File: src/rtl/pid_ahb_pkg.sv
`default_nettype none
// ============================================================================
// Module      : pid_ahb_pkg
// Description : Shared definitions for the PID accelerator AHB-Lite link:
//               register offsets, AHB encodings, master FSM states and the
//               default coefficient/sample width.
// Revision    : 1.0  initial release
// ============================================================================
package pid_ahb_pkg;

    // Default coefficient / sample width
    localparam int c_PID_DW = 25;

    // PID slave register offsets
    localparam logic [31:0] c_OFF_INITN  = 32'h00;
    localparam logic [31:0] c_OFF_COEFF0 = 32'h04;
    localparam logic [31:0] c_OFF_COEFF1 = 32'h08;
    localparam logic [31:0] c_OFF_COEFF2 = 32'h0C;
    localparam logic [31:0] c_OFF_COEFF3 = 32'h10;
    localparam logic [31:0] c_OFF_COEFF4 = 32'h14;
    localparam logic [31:0] c_OFF_COEFF5 = 32'h18;
    localparam logic [31:0] c_OFF_DIN0   = 32'h1C;
    localparam logic [31:0] c_OFF_DIN1   = 32'h20;

    // AHB-Lite encodings
    localparam logic [1:0] c_HTRANS_IDLE   = 2'b00;
    localparam logic [1:0] c_HTRANS_NONSEQ = 2'b10;
    localparam logic [1:0] c_HRESP_OKAY    = 2'b00;
    localparam logic [1:0] c_HRESP_ERROR   = 2'b01;
    localparam logic [2:0] c_HSIZE_WORD    = 3'b010;
    localparam logic [2:0] c_HBURST_SINGLE = 3'b000;
    localparam logic [3:0] c_HPROT_DATA    = 4'b0011;

    // Number of writes in the configuration sequence
    localparam logic [3:0] c_CFG_BEATS = 4'd8;

    // Master sequencing states
    typedef enum logic [1:0] {
        ST_IDLE   = 2'd0,
        ST_CFG    = 2'd1,
        ST_STREAM = 2'd2,
        ST_ERR    = 2'd3
    } pid_state_t;

    // Register offset of configuration beat idx (0 and 7 both hit INITN)
    function automatic logic [31:0] cfg_offset(input logic [3:0] idx);
        logic [31:0] off;
        case (idx)
            4'd1:    off = c_OFF_COEFF0;
            4'd2:    off = c_OFF_COEFF1;
            4'd3:    off = c_OFF_COEFF2;
            4'd4:    off = c_OFF_COEFF3;
            4'd5:    off = c_OFF_COEFF4;
            4'd6:    off = c_OFF_COEFF5;
            default: off = c_OFF_INITN;
        endcase
        return off;
    endfunction

endpackage
`default_nettype wire

File: src/rtl/pid_ahb_beat.sv
`default_nettype none
// ============================================================================
// Module      : pid_ahb_beat
// Description : Single-write AHB-Lite pipeline engine. Accepts one address/
//               data pair per req/ack, overlaps the next address phase with
//               the current data phase, holds everything across HREADY=0 and
//               cancels the pipelined beat on a two-cycle ERROR response.
//               Optional macro PID_AHB_MASTER_TIMEOUT_EN adds a wait-state
//               limit of TIMEOUT_CYCLES stalled data-phase cycles.
// Revision    : 1.0  initial release
// ============================================================================
module pid_ahb_beat
    import pid_ahb_pkg::*;
#(
    parameter int TIMEOUT_CYCLES = 256
) (
    input  logic        clk,
    input  logic        rst_n,
    input  logic        i_req,
    input  logic [31:0] i_addr,
    input  logic [31:0] i_data,
    output logic        o_ack,
    output logic        o_done,
    output logic        o_err,
    output logic        o_aphase,
    output logic [31:0] o_haddr,
    output logic [1:0]  o_htrans,
    output logic        o_hwrite,
    output logic [31:0] o_hwdata,
    input  logic        i_hready,
    input  logic [1:0]  i_hresp
);

    logic [1:0]  r_htrans;
    logic [31:0] r_haddr;
    logic [31:0] r_adata;     // data belonging to the beat in address phase
    logic [31:0] r_hwdata;
    logic        r_hwrite;
    logic        r_dphase;

    logic w_aphase;
    logic w_resp_err;
    logic w_timeout;
    logic w_err;

    assign w_aphase   = (r_htrans == c_HTRANS_NONSEQ);
    // First cycle of a two-cycle ERROR response
    assign w_resp_err = r_dphase && !i_hready && (i_hresp == c_HRESP_ERROR);
    assign w_err      = w_resp_err || w_timeout;

    // A new beat may load when no address phase is pending or it completes now
    assign o_ack    = i_req && !w_err && (!w_aphase || i_hready);
    assign o_done   = r_dphase && i_hready;
    assign o_err    = w_err;
    assign o_aphase = w_aphase;

`ifdef PID_AHB_MASTER_TIMEOUT_EN
    localparam int c_TO_W = $clog2(TIMEOUT_CYCLES + 1);
    logic [c_TO_W-1:0] r_to_cnt;

    assign w_timeout = r_dphase && !i_hready &&
                       (r_to_cnt == c_TO_W'(TIMEOUT_CYCLES - 1));

    // Count consecutive stalled data-phase cycles
    always_ff @(posedge clk or negedge rst_n) begin
        if (!rst_n) begin
            r_to_cnt <= '0;
        end else if (!r_dphase || i_hready || w_timeout) begin
            r_to_cnt <= '0;
        end else begin
            r_to_cnt <= r_to_cnt + c_TO_W'(1);
        end
    end
`else
    // Without the limit the master waits on HREADY indefinitely
    localparam int c_timeout_unused = TIMEOUT_CYCLES;
    assign w_timeout = 1'b0;
`endif

    // Address/data pipeline with HREADY hold and error cancellation
    always_ff @(posedge clk or negedge rst_n) begin
        if (!rst_n) begin
            r_htrans <= c_HTRANS_IDLE;
            r_haddr  <= '0;
            r_adata  <= '0;
            r_hwdata <= '0;
            r_hwrite <= 1'b0;
            r_dphase <= 1'b0;
        end else if (w_err) begin
            // Drop the pipelined beat; HWDATA stays for the second error cycle
            r_htrans <= c_HTRANS_IDLE;
            r_dphase <= 1'b0;
        end else begin
            if (w_aphase && i_hready) begin
                r_dphase <= 1'b1;
                r_hwdata <= r_adata;
            end else if (r_dphase && i_hready) begin
                r_dphase <= 1'b0;
            end
            if (o_ack) begin
                r_htrans <= c_HTRANS_NONSEQ;
                r_haddr  <= i_addr;
                r_adata  <= i_data;
                r_hwrite <= 1'b1;
            end else if (w_aphase && i_hready) begin
                r_htrans <= c_HTRANS_IDLE;
            end
        end
    end

    assign o_htrans = r_htrans;
    assign o_haddr  = r_haddr;
    assign o_hwdata = r_hwdata;
    assign o_hwrite = r_hwrite;

endmodule
`default_nettype wire

File: src/rtl/pid_ahb_master.sv
`default_nettype none
// ============================================================================
// Module      : pid_ahb_master
// Description : AHB-Lite master that programs the PID slave (INITN low, six
//               coefficients, INITN high) and then streams din0/din1 sample
//               pairs as bus writes. Optional macro PID_AHB_MASTER_TIMEOUT_EN
//               enables the wait-state timeout in the beat engine.
// Revision    : 1.0  initial release
// ============================================================================
module pid_ahb_master
    import pid_ahb_pkg::*;
#(
    parameter logic [31:0] BASE_ADDR      = 32'h0000_0000,
    parameter int          DW             = c_PID_DW,
    parameter int          TIMEOUT_CYCLES = 256
) (
    input  logic          HCLK,
    input  logic          HRESETn,
    input  logic          cfg_start,
    input  logic [DW-1:0] coeff0,
    input  logic [DW-1:0] coeff1,
    input  logic [DW-1:0] coeff2,
    input  logic [DW-1:0] coeff3,
    input  logic [DW-1:0] coeff4,
    input  logic [DW-1:0] coeff5,
    output logic          cfg_done,
    input  logic          sample_valid,
    output logic          sample_ready,
    input  logic [DW-1:0] sample_din0,
    input  logic [DW-1:0] sample_din1,
    output logic          busy,
    output logic          err,
    output logic [31:0]   HADDR,
    output logic [1:0]    HTRANS,
    output logic          HWRITE,
    output logic [2:0]    HSIZE,
    output logic [2:0]    HBURST,
    output logic [3:0]    HPROT,
    output logic          HMASTLOCK,
    output logic [31:0]   HWDATA,
    input  logic [31:0]   HRDATA,
    input  logic          HREADY,
    input  logic [1:0]    HRESP
);

    pid_state_t  r_state, w_state_nxt;
    logic [3:0]  r_idx, w_idx_nxt;           // configuration beats issued
    logic        r_ready, w_ready_nxt;
    logic        r_err, w_err_nxt;
    logic        r_done, w_done_nxt;
    logic        r_din1_pend, w_din1_pend_nxt;
    logic [DW-1:0] r_coeff [6];
    logic [DW-1:0] r_din1;

    logic        w_go;
    logic        w_req;
    logic [31:0] w_req_addr;
    logic [31:0] w_req_data;
    logic        w_ack;
    logic        w_bdone;
    logic        w_berr;
    logic        w_baphase;
    logic        w_accept;
    logic        w_hrdata_unused;

    assign w_hrdata_unused = ^HRDATA;

    // Bus request for the current state; independent of the engine's ack
    always_comb begin
        w_go       = cfg_start && ((r_state == ST_IDLE) || (r_state == ST_ERR) ||
                                   ((r_state == ST_STREAM) && r_ready));
        w_req      = 1'b0;
        w_req_addr = BASE_ADDR;
        w_req_data = 32'd0;
        if (w_go) begin
            w_req      = 1'b1;
            w_req_addr = BASE_ADDR + c_OFF_INITN;
            w_req_data = 32'd0;
        end else if (r_state == ST_CFG && r_idx < c_CFG_BEATS) begin
            w_req      = 1'b1;
            w_req_addr = BASE_ADDR + cfg_offset(r_idx);
            case (r_idx)
                4'd1:    w_req_data = 32'(r_coeff[0]);
                4'd2:    w_req_data = 32'(r_coeff[1]);
                4'd3:    w_req_data = 32'(r_coeff[2]);
                4'd4:    w_req_data = 32'(r_coeff[3]);
                4'd5:    w_req_data = 32'(r_coeff[4]);
                4'd6:    w_req_data = 32'(r_coeff[5]);
                4'd7:    w_req_data = 32'd1;
                default: w_req_data = 32'd0;
            endcase
        end else if (r_state == ST_STREAM && r_ready && sample_valid) begin
            w_req      = 1'b1;
            w_req_addr = BASE_ADDR + c_OFF_DIN0;
            w_req_data = 32'(sample_din0);
        end else if (r_state == ST_STREAM && r_din1_pend) begin
            w_req      = 1'b1;
            w_req_addr = BASE_ADDR + c_OFF_DIN1;
            w_req_data = 32'(r_din1);
        end
    end

    // Next-state and status outputs
    always_comb begin
        w_state_nxt     = r_state;
        w_idx_nxt       = r_idx;
        w_ready_nxt     = r_ready;
        w_err_nxt       = r_err;
        w_done_nxt      = 1'b0;
        w_din1_pend_nxt = r_din1_pend;
        w_accept        = 1'b0;
        if (w_go) begin
            w_state_nxt     = ST_CFG;
            w_idx_nxt       = w_ack ? 4'd1 : 4'd0;
            w_ready_nxt     = 1'b0;
            w_err_nxt       = 1'b0;
            w_din1_pend_nxt = 1'b0;
        end else begin
            case (r_state)
                ST_CFG: begin
                    if (r_idx < c_CFG_BEATS) begin
                        if (w_ack) begin
                            w_idx_nxt = r_idx + 4'd1;
                        end
                    end else if (w_bdone && !w_baphase) begin
                        w_done_nxt  = 1'b1;
                        w_state_nxt = ST_STREAM;
                        w_ready_nxt = 1'b1;
                    end
                end
                ST_STREAM: begin
                    if (r_ready) begin
                        if (sample_valid && w_ack) begin
                            w_accept        = 1'b1;
                            w_ready_nxt     = 1'b0;
                            w_din1_pend_nxt = 1'b1;
                        end
                    end else if (r_din1_pend) begin
                        if (w_ack) begin
                            w_din1_pend_nxt = 1'b0;
                        end
                    end else if (w_bdone && !w_baphase) begin
                        w_ready_nxt = 1'b1;
                    end
                end
                default: ;
            endcase
        end
        if (w_berr) begin
            w_state_nxt     = ST_ERR;
            w_err_nxt       = 1'b1;
            w_ready_nxt     = 1'b0;
            w_din1_pend_nxt = 1'b0;
            w_done_nxt      = 1'b0;
        end
    end

    // State and status registers
    always_ff @(posedge HCLK or negedge HRESETn) begin
        if (!HRESETn) begin
            r_state     <= ST_IDLE;
            r_idx       <= 4'd0;
            r_ready     <= 1'b0;
            r_err       <= 1'b0;
            r_done      <= 1'b0;
            r_din1_pend <= 1'b0;
        end else begin
            r_state     <= w_state_nxt;
            r_idx       <= w_idx_nxt;
            r_ready     <= w_ready_nxt;
            r_err       <= w_err_nxt;
            r_done      <= w_done_nxt;
            r_din1_pend <= w_din1_pend_nxt;
        end
    end

    // Coefficient shadows on a started configuration, din1 on an accepted pair
    always_ff @(posedge HCLK or negedge HRESETn) begin
        if (!HRESETn) begin
            for (int i = 0; i < 6; i++) begin
                r_coeff[i] <= '0;
            end
            r_din1 <= '0;
        end else begin
            if (w_go) begin
                r_coeff[0] <= coeff0;
                r_coeff[1] <= coeff1;
                r_coeff[2] <= coeff2;
                r_coeff[3] <= coeff3;
                r_coeff[4] <= coeff4;
                r_coeff[5] <= coeff5;
            end
            if (w_accept) begin
                r_din1 <= sample_din1;
            end
        end
    end

    pid_ahb_beat #(
        .TIMEOUT_CYCLES (TIMEOUT_CYCLES)
    ) u_beat (
        .clk      (HCLK),
        .rst_n    (HRESETn),
        .i_req    (w_req),
        .i_addr   (w_req_addr),
        .i_data   (w_req_data),
        .o_ack    (w_ack),
        .o_done   (w_bdone),
        .o_err    (w_berr),
        .o_aphase (w_baphase),
        .o_haddr  (HADDR),
        .o_htrans (HTRANS),
        .o_hwrite (HWRITE),
        .o_hwdata (HWDATA),
        .i_hready (HREADY),
        .i_hresp  (HRESP)
    );

    assign cfg_done     = r_done;
    assign sample_ready = r_ready;
    assign err          = r_err;
    assign busy         = (r_state == ST_CFG) || ((r_state == ST_STREAM) && !r_ready);

    assign HSIZE     = c_HSIZE_WORD;
    assign HBURST    = c_HBURST_SINGLE;
    assign HPROT     = c_HPROT_DATA;
    assign HMASTLOCK = 1'b0;

endmodule
`default_nettype wire

File: config.mk
export PLATFORM = asap7
export DESIGN_NAME = pid_ahb_master
export DESIGN_NICKNAME = d
export VERILOG_FILES = /design/src/rtl/pid_ahb_pkg.sv /design/src/rtl/pid_ahb_beat.sv /design/src/rtl/pid_ahb_master.sv
export SDC_FILE = /design/constraint.sdc
export NUM_CORES = 1
export LEC_CHECK = 0
export BUFFER_PORTS_ARGS = -buffer_cell BUFx2_ASAP7_75t_R
export CORE_MARGIN = 1
export CORE_UTILIZATION = 50
export CORNER = TC
export CTS_BUF_LIST = BUFx8_ASAP7_75t_R BUFx16f_ASAP7_75t_R
export DETAILED_ROUTE_END_ITERATION = 10
export GPL_ROUTABILITY_DRIVEN = 0
export PLACE_DENSITY = 0.85
export SLEW_MARGIN = 10
export SYNTH_ARGS = -nofsm -noshare
export SYNTH_HDL_FRONTEND = slang
export SYNTH_HIERARCHICAL = 1
export SYNTH_MINIMUM_KEEP_SIZE = 0
export SYNTH_SLANG_ARGS = --single-unit
export TNS_END_PERCENT = 5
File: constraint.sdc
# times in ps, capacitances in fF
create_clock -name HCLK -period 1350 [get_ports HCLK]
set_input_delay 67.5 -clock HCLK [delete_from_list [all_inputs] [get_ports HCLK]]
set_output_delay 67.5 -clock HCLK [all_outputs]
set_load 1 [all_outputs]
==> results.cfg, run 1 <==
[sta]
rsz0062_at_grt = no
slew_headroom = -0.111
post-route-period-util = 0.527
hold_viol_final = 0
finalMaxSlewViolations = 51
fin_crit_ps = 711
tightest_slew_ps = 355
whs_ps = 6.33
fmax_mhz = 1410
tns_ps = 0
setup_viol = 0
fin_worst_skew_ps = 5.03

[routing]
finalWirelength_um = 4430
wl_per_cell_um = 2.24
firstDrtPassIters = 4
avgViaCountPerCell = 6.98
ant_nets = 0
vias = 13800
first_iter_violations = 394
drc_errors = 0

[worst_setup_path]
rr_startpoint = r_state[1]
startpoint = r_state[1]
start_kind = flip-flop
critPathKind = reg2reg
worst_setup_path_end_kind = flip-flop
critical_path_arrival_ps = 772
cp_data_required_time_ps = 1410
crit_path_max_fanout = 50

[die]
num_io_pins = 321
start_util = 0.508
die_height_um = 22.0
row_count = 73
dieArea_um2 = 484
core_um2 = 394
fp.dieW_um = 22.0

[layout]
area_delta_synth_final_pct = 18.2
drive_gt1_frac = 0.234
final_cell_area_um2 = 237
final.fill_count = 1938
diodes = 0
fin_nets = 2053

[global_route]
globalRouteTotalUtil = 0.110
grt_max_degree = 148
grt_pass1_wl_um = 6860
gr-total-overflow = 0
grt_pass1_vias = 12800

[synthesis]
synth.distinct_cells = 37
synth_seq_cells = 284
synth_commonest_cells = 284 x DFFASRHQNx1, 219 x AO21x1, 185 x NOR2x1
yosys_warnings = 33
yosysMostFrequentCell = DFFASRHQNx1
ys_async_sr_fraction = 1.00
synthFlopType = DFFASRHQNx1
yosys.area.top_type = DFFASRHQNx1
synth_cells = 1267
syn_area_um2 = 200
synth_area_leaders = DFFASRHQNx1 54%, AO21x1 9.6%, NOR2x1 8.1%
yosysTopAreaCellShare = 0.538
syn_avg_cell_area_um2 = 0.158
seq_area_frac_synth = 0.538

[clocking]
clkTransAtPathRegs_ps = 15
clkSinkCount = 284
cts.path.max_buffers = 3
numCtsBuffers = 34
htreeDepth = 2
cts-root-buf = BUFx8
cts_setup_buffers = 0
cts_tree = built
clkLatencyLatePin_ps = 81

[power_and_ir_drop]
ir_drop_uv = 1660
p_leak_nw = 150
total_power_mw = 1.12
power_density_nw_per_um2 = 4720

[place]
portBuffers = 276
dpl.hpwl_um = 3180
dpl_cell_area_um2 = 228

[hold_path]
hp-start = coeff4[2]
hold_path.class = in2reg

[outcome]
outcome = finished, violations left
violations = slew limit

[flow_run]
max-cap-violations = 0
registers in the layout (all words and copies together) (netlist names):
signal and flops:
sample_ready 1, u_beat/r_dphase 1, r_state 2, u_beat/o_hwdata 32, r_din1 25, r_din1_pend 1, u_beat/o_haddr 32, cfg_done 1
u_beat/o_htrans 1, u_beat/r_adata 32, r_coeff 150, err 1, r_idx 4, u_beat/o_hwrite 1
worst paths after layout:
check / cells after the start / slack (ps) / to
worst max-delay path: 11 / 639 / r_din1[6]
worst min-delay path: 2 / 6 / r_coeff[27]
worst max register to register: 11 / 639 / r_din1[6]
worst min register to register: 1 / 57 / u_beat/o_hwrite
max in group asynchronous: 5 / 1118 / r_idx[2]
min in group asynchronous: 3 / 16 / u_beat/o_hwdata[6]
final cells by class:
cell class | count | area [um^2] | area share
Clock buffer | 42 | 7.35 | 0.0310
Clock inverter | 12 | 0.583 | 0.00246
Inverter | 110 | 4.90 | 0.0207
Multi-Input combinational cell | 760 | 75.0 | 0.317
Sequential cell | 284 | 108 | 0.455
Tap cell | 146 | 4.26 | 0.0180
Tie cell | 331 | 14.5 | 0.0612
Timing Repair Buffer | 293 | 22.4 | 0.0948
power by group:
part	switching, mW	internal [mW]
clock	0.0853	0.107
combinational	0.231	0.217
sequential	0.0881	0.388
cell families (layout without fill, tap and decap cells):
| family | after synthesis | count (layout) | synth area share |
|---|---|---|---|
| buf+inv | 219 | 457 | 0.0867 |
| simple gates | 340 | 340 | 0.150 |
| xor+xnor | 2 | 2 | 0.00160 |
| compound gates | 418 | 418 | 0.223 |
| other cells | 4 | 331 | 0.000874 |
| flops | 284 | 284 | 0.538 |
per-layer routing:
metal	track usage	share of wire	wire, um	up-vias
M7	0	0	0	-
M2	0.272	0.35	1550	7444
M5	0.0341	0.048	214	0
M4	0.0382	0.15	673	192
M3	0.202	0.45	1980	1142
M6	0	0	0	0
M1	-	-	-	5020
per-stage QoR:
step / instances / setup WS, ps / utilization
5_1_grt: 1978 / 617 / 0.601
3_5_place_dp: 1920 / 670 / 0.578
2_1_floorplan: 1594 / 840 / -
3_3_place_gp: 1920 / 676 / 0.578
6_report: 1978 / 639 / 0.601
4_1_cts: 1974 / 661 / 0.598
layout by cell type, fill, tap and decap left out, types with 2 or more instances in the layout:
cell / n
OR4x1: 7
OA21x2: 34
OA211x2: 2
OAI21x1: 2
AOI211x1: 2
XNOR2x2: 2
OR5x1: 2
BUFx24: 2
INVx1: 115
OR3x1: 28
OAI22x1: 74
NAND2x1: 32
AND3x1: 38
INVx2: 4
DFFASRHQNx1: 284
TIELOx1: 44
NOR2x1: 185
AOI21x1: 33
TIEHIx1: 287
AO21x1: 219
INVx3: 3
AND2x2: 41
BUFx3: 12
AO32x1: 25
BUFx8: 43
AO22x1: 25
BUFx2: 277
OR2x2: 2
critical path, cell delays in order (launching register included):
cell and delay [ps]:
DFFASRHQNx1 84, INVx1 28, AND4x1 110, OR4x1 45
OA21x2 27, NAND2x2 41, INVx3 76, INVx1 24
OR5x1 51, AO31x2 77, NAND2x1 43, OA21x2 28
what timing repair did:
action | 4_1_cts | 5_1_grt
resized for setup | 0 | 0
hold endpoints to repair | 0 | 3
hold buffers | 0 | 2
endpoints found under the setup margin | 0 | 0
Note: power is estimated with default switching activity, not from simulation.
==> inputs of run 2 (changes only) <==
--- a/config.mk
+++ b/config.mk
@@ -12,7 +12,7 @@
 export CTS_BUF_LIST = BUFx8_ASAP7_75t_R BUFx16f_ASAP7_75t_R
 export DETAILED_ROUTE_END_ITERATION = 10
 export GPL_ROUTABILITY_DRIVEN = 0
-export PLACE_DENSITY = 0.85
+export PLACE_DENSITY = 0.88
 export SLEW_MARGIN = 10
 export SYNTH_ARGS = -nofsm -noshare
 export SYNTH_HDL_FRONTEND = slang
==> constraint.sdc (replaced) <==
# times in ps, capacitances in fF
create_clock -name HCLK -period 610 [get_ports HCLK]
set_input_delay 30.5 -clock HCLK [delete_from_list [all_inputs] [get_ports HCLK]]
set_output_delay 30.5 -clock HCLK [all_outputs]
set_load 1 [all_outputs]
==> run 2 against run 1 <==
Net effect:
- the flow now finishes without violations
- final area increased by 16%
- hold slack lost 2.0 ps
- global-route usage grew 2.6 points
- sequential share of layout area decreased by 6.2 points
- maximum frequency is 35% higher
- total power is 150% higher
- combinational power increased to 2.7 times the previous value
- largest power group is now combinational logic
- critical path type unchanged
- via count grew 22%
- cell count grew 26%
- register-to-register slack got worse by 560 ps
- sequential cell count is the same
- die area unchanged
- highest routed layer is now M7
==> results.cfg, run 2 (synthesis gave the netlist of run 1 again) <==
[routing]
vias = 16900
finalWirelength_um = 5710
firstDrtPassIters = 4
drc_errors = 0
avgViaCountPerCell = 6.79
ant_nets = 0
wl_per_cell_um = 2.29
first_iter_violations = 531

[sta]
fin_crit_ps = 527
finalMaxSlewViolations = 0
post-route-period-util = 0.864
tns_ps = 0
rsz0062_at_grt = no
slew_headroom = 0.0815
setup_viol = 0
tightest_slew_ps = 294
fin_worst_skew_ps = 7.65
hold_viol_final = 0
fmax_mhz = 1900
fin_ws_ps = 83.1

[power_and_ir_drop]
p_leak_nw = 186
power_density_nw_per_um2 = 10000
ir_drop_uv = 5350
total_power_mw = 2.74

[hold_path]
hp-start = coeff3[22]
hold_end = r_coeff[72]
hold_path.class = in2reg
whs_path_depth = 4

[worst_setup_path]
reg2reg_depth = 13
regToRegEndpoint = r_din1[12]
worst_setup_path_end_kind = flip-flop
cp_slowest_cell = DFFASRHQNx1
start_kind = flip-flop
critPathKind = reg2reg
path_cells = NAND2x1 -> AND3x2 -> OR4x1 -> OA21x2 -> NAND2x2 -> INVx3 -> INVx1 -> OR5x1 -> AO31x2 -> BUFx6f -> NAND2x1 -> OA21x2 -> BUFx2
cp_slowest_stage_delay_ps = 84
rr_startpoint = r_state[1]
critical_path_arrival_ps = 590
r2r_setup_slack_ps = 83
cp_data_required_time_ps = 673
crit_path_max_fanout = 41

[die]
row_count = 73
die_height_um = 22.0
start_util = 0.508
core_um2 = 394
num_io_pins = 321
dieArea_um2 = 484
fp.dieW_um = 22.0

[global_route]
gr-total-overflow = 0
grt_pass1_vias = 15400
grt_pass1_wl_um = 8360
top_usage_layer = M2
use_m2 = 0.301
use_m4 = 0.0448
grt_max_degree = 121
globalRouteTotalUtil = 0.136
m3_usage = 0.279

[clocking]
cts_resized = 0
clkTransAtPathRegs_ps = 16
cts_tree = built
clkLatencyLatePin_ps = 85
cts.path.max_buffers = 3
numCtsBuffers = 36
cts-root-buf = BUFx8
clkSinkCount = 284
htreeDepth = 2

[layout]
final_cell_mix = 771 x BUFx2, 287 x TIEHIx1, 284 x DFFASRHQNx1
regMostFlops = r_coeff
fin_nets = 2553
drive_gt1_frac = 0.399
final_common_cell = BUFx2
largest_reg_flops = 150
diodes = 0
final.fill_count = 1574
area_delta_synth_final_pct = 36.8

[place]
portBuffers = 276
dp_worst_setup_slack_ps = 126
dpl.hpwl_um = 3220

[outcome]
outcome = completed

[flow_run]
max-cap-violations = 0
run 2: layout make-up:
class / count / area, um^2 / share of cell area
timing repair buffer: 791 / 58.7 / 0.215
multi-input combinational: 760 / 75.0 / 0.274
inverter: 110 / 4.90 / 0.0179
clock inverter: 20 / 1.09 / 0.00399
sequential: 284 / 108 / 0.393
tie: 331 / 14.5 / 0.0529
tap: 146 / 4.26 / 0.0155
clock buffer: 44 / 7.70 / 0.0281
run 2: how the worst max path moves through the flow:
stage / slack [ps] / start / depth (start not counted) / end
after floorplan: 100 / r_state[0] / 17 / r_din1[0]
after global placement: 135 / r_state[1] / 12 / r_din1[12]
after detailed placement: 126 / r_state[1] / 12 / r_din1[6]
after CTS: 119 / r_state[1] / 12 / r_din1[10]
after global routing: 65 / r_state[1] / 13 / r_din1[12]
final: 83 / r_state[1] / 13 / r_din1[12]
run 2: critical path: cells and delay by family (launching register included):
family / cells / cell delay [ps]
AOI/OAI and AO/OA: 3 / 91
buffers and inverters: 4 / 73
DFF: 1 / 84
and+or+nand+nor: 6 / 232
run 2: metal layers:
metal	share of wire	wire [um]
M4	0.16	887
M2	0.30	1700
M7	0.0018	10
M6	0	0
M5	0.044	250
M3	0.50	2860
run 2: what timing repair did:
action                                 4_1_cts  5_1_grt
setup buffers                                0        0
hold buffers                               400       96
endpoints found under the hold margin      320       86
run 2: per-stage QoR:
stage | cells | utilization | instance area, um^2 | hold WS [ps]
2_1_floorplan | 1594 | - | 215 | 9.34
3_3_place_gp | 1925 | 0.580 | 228 | 55.0
3_5_place_dp | 1925 | 0.580 | 228 | 55.2
4_1_cts | 2389 | 0.676 | 266 | -33.2
5_1_grt | 2486 | 0.695 | 274 | -0.352
6_report | 2486 | 0.695 | 274 | 4.34
run 2: power breakdown:
part | switching (mW) | total [mW] | internal [mW]
Combinational | 0.599 | 1.22 | 0.623
Sequential | 0.204 | 1.06 | 0.858
Clock | 0.209 | 0.460 | 0.251
==> inputs of run 3 (changes only) <==
--- a/config.mk
+++ b/config.mk
@@ -12,7 +12,9 @@
 export CTS_BUF_LIST = BUFx8_ASAP7_75t_R BUFx16f_ASAP7_75t_R
 export DETAILED_ROUTE_END_ITERATION = 10
 export GPL_ROUTABILITY_DRIVEN = 0
+export HOLD_SLACK_MARGIN = 8.0
 export PLACE_DENSITY = 0.88
+export SKIP_CTS_REPAIR_TIMING = 1
 export SLEW_MARGIN = 10
 export SYNTH_ARGS = -nofsm -noshare
 export SYNTH_HDL_FRONTEND = slang
==> run 3 against run 2 <==
Net effect:
- the run now ends with hold timing unresolved
- total power shrank 0.44%
- routed wire length shrank 3.3%
- utilization down 1.6 points
- sequential cell count stayed put
- sequential share of layout area increased by 0.95 points
- largest power group unchanged
==> results.cfg, run 3 (synthesis gave the netlist of run 1 again) <==
[outcome]
outcome = finished, violations left
violations = hold timing

[flow_run]
max-cap-violations = 0

[worst_setup_path]
startpoint = r_state[1]
cp_data_required_time_ps = 673
cp-endpoint = r_din1[7]
crit_path_max_fanout = 41
path_cells = NAND2x1 -> AND3x2 -> OR4x1 -> OA21x2 -> NAND2x2 -> INVx3 -> INVx1 -> OR5x1 -> AO31x2 -> BUFx6f -> NAND2x1 -> OA21x2 -> BUFx2
r2r_setup_slack_ps = 77
start_kind = flip-flop
cp_slowest_cell = DFFASRHQNx1
critPathKind = reg2reg
rr_startpoint = r_state[1]
regToRegEndpoint = r_din1[7]
worst_setup_path_end_kind = flip-flop
cp_slowest_stage_delay_ps = 84
critical_path_arrival_ps = 596
reg2reg_depth = 13

[sta]
whs_ps = -30.0
tns_ps = 0
setup_viol = 0
finalMaxSlewViolations = 0
fmax_mhz = 1870
slew_headroom = 0.150
fin_worst_skew_ps = 7.36
tightest_slew_ps = 272
hold_viol_final = 45
fin_crit_ps = 533
rsz0062_at_grt = no
post-route-period-util = 0.874

[hold_path]
whs_path_depth = 2
hp-start = coeff2[14]
hold_path.class = in2reg

[place]
portBuffers = 276
dpl.hpwl_um = 3220

[power_and_ir_drop]
power_density_nw_per_um2 = 10200
p_leak_nw = 180
ir_drop_uv = 5320

[die]
dieArea_um2 = 484
fp.dieW_um = 22.0
die_height_um = 22.0
row_count = 73
core_um2 = 394
num_io_pins = 321
start_util = 0.508

[clocking]
clkSinkCount = 284
clkTransAtPathRegs_ps = 15
numCtsBuffers = 36
cts.path.max_buffers = 3
cts-root-buf = BUFx8
htreeDepth = 2
cts_tree = built
clkLatencyLatePin_ps = 85

[layout]
final_cell_mix = 676 x BUFx2, 287 x TIEHIx1, 284 x DFFASRHQNx1
regMostFlops = r_coeff
final.fill_count = 1628
diodes = 0
fin_nets = 2459
largest_reg_flops = 150
post-route-util = 0.679
drive_gt1_frac = 0.374
area_delta_synth_final_pct = 33.5
final_common_cell = BUFx2

[global_route]
grt_pass1_wl_um = 6870
grt_max_degree = 146
grt_pass1_vias = 12800
globalRouteTotalUtil = 0.111
gr-total-overflow = 0

[routing]
first_iter_violations = 518
firstDrtPassIters = 4
avgViaCountPerCell = 6.88
finalWirelength_um = 5520
wl_per_cell_um = 2.31
vias = 16500
ant_nets = 0
drc_errors = 0
==> run 3: cell types whose count changed in the layout (fill, tap and decap cells not counted) <==
cell	change
BUFx24	+1
BUFx2	-95
==> run 3: per-stage QoR <==
stage / hold slack, ps / setup WS (ps) / total power [mW] / cells / cell area, um^2
2_1_floorplan: 9.34 / 100 / 1.93 / 1594 / 215
3_3_place_gp: 55.0 / 135 / 2.04 / 1925 / 228
3_5_place_dp: 55.2 / 126 / 2.06 / 1925 / 228
4_1_cts: -36.8 / 119 / 2.51 / 1989 / 237
5_1_grt: -35.7 / 69.0 / 2.82 / 2392 / 267
6_report: -30.0 / 76.7 / 2.73 / 2392 / 267
==> run 3: worst min path at each step <==
stage | to | slack (ps)
6_report | r_coeff[89] | -30
5_1_grt | r_coeff[15] | -36
4_1_cts | r_coeff[10] | -37
3_5_place_dp | r_coeff[21] | 55
3_3_place_gp | u_beat/o_hwdata[6] | 55
2_1_floorplan | cfg_done | 9
==> run 3: final cells by class <==
cell class	count	area (um^2)	area share
Timing Repair Buffer	697	52.3	0.195
Sequential cell	284	108	0.403
Multi-Input combinational cell	760	75.0	0.281
Clock buffer	44	7.70	0.0288
Clock inverter	20	1.09	0.00409
Inverter	110	4.90	0.0183
Tap cell	146	4.26	0.0159
Tie cell	331	14.5	0.0542
==> run 3: critical path, delay by kind of cell, from the launching register on <==
family,cells,cell delay (ps)
AOI/OAI and AO/OA,3,92
buffers and inverters,4,74
DFF,1,84
and+or+nand+nor,6,233
==> run 3: layer usage <==
| layer | wire length, um | share of wire | track usage |
|---|---|---|---|
| M5 | 243 | 0.044 | 0.0405 |
| M7 | 0 | 0 | 0 |
| M6 | 0 | 0 | 0 |
| M2 | 1690 | 0.31 | 0.267 |
| M3 | 2730 | 0.49 | 0.206 |
| M4 | 853 | 0.15 | 0.0381 |
==> run 3: report_power, final <==
group,internal [mW],total (mW),switching [mW]
Clock,0.251,0.457,0.206
Sequential,0.859,1.06,0.203
Combinational,0.619,1.21,0.595
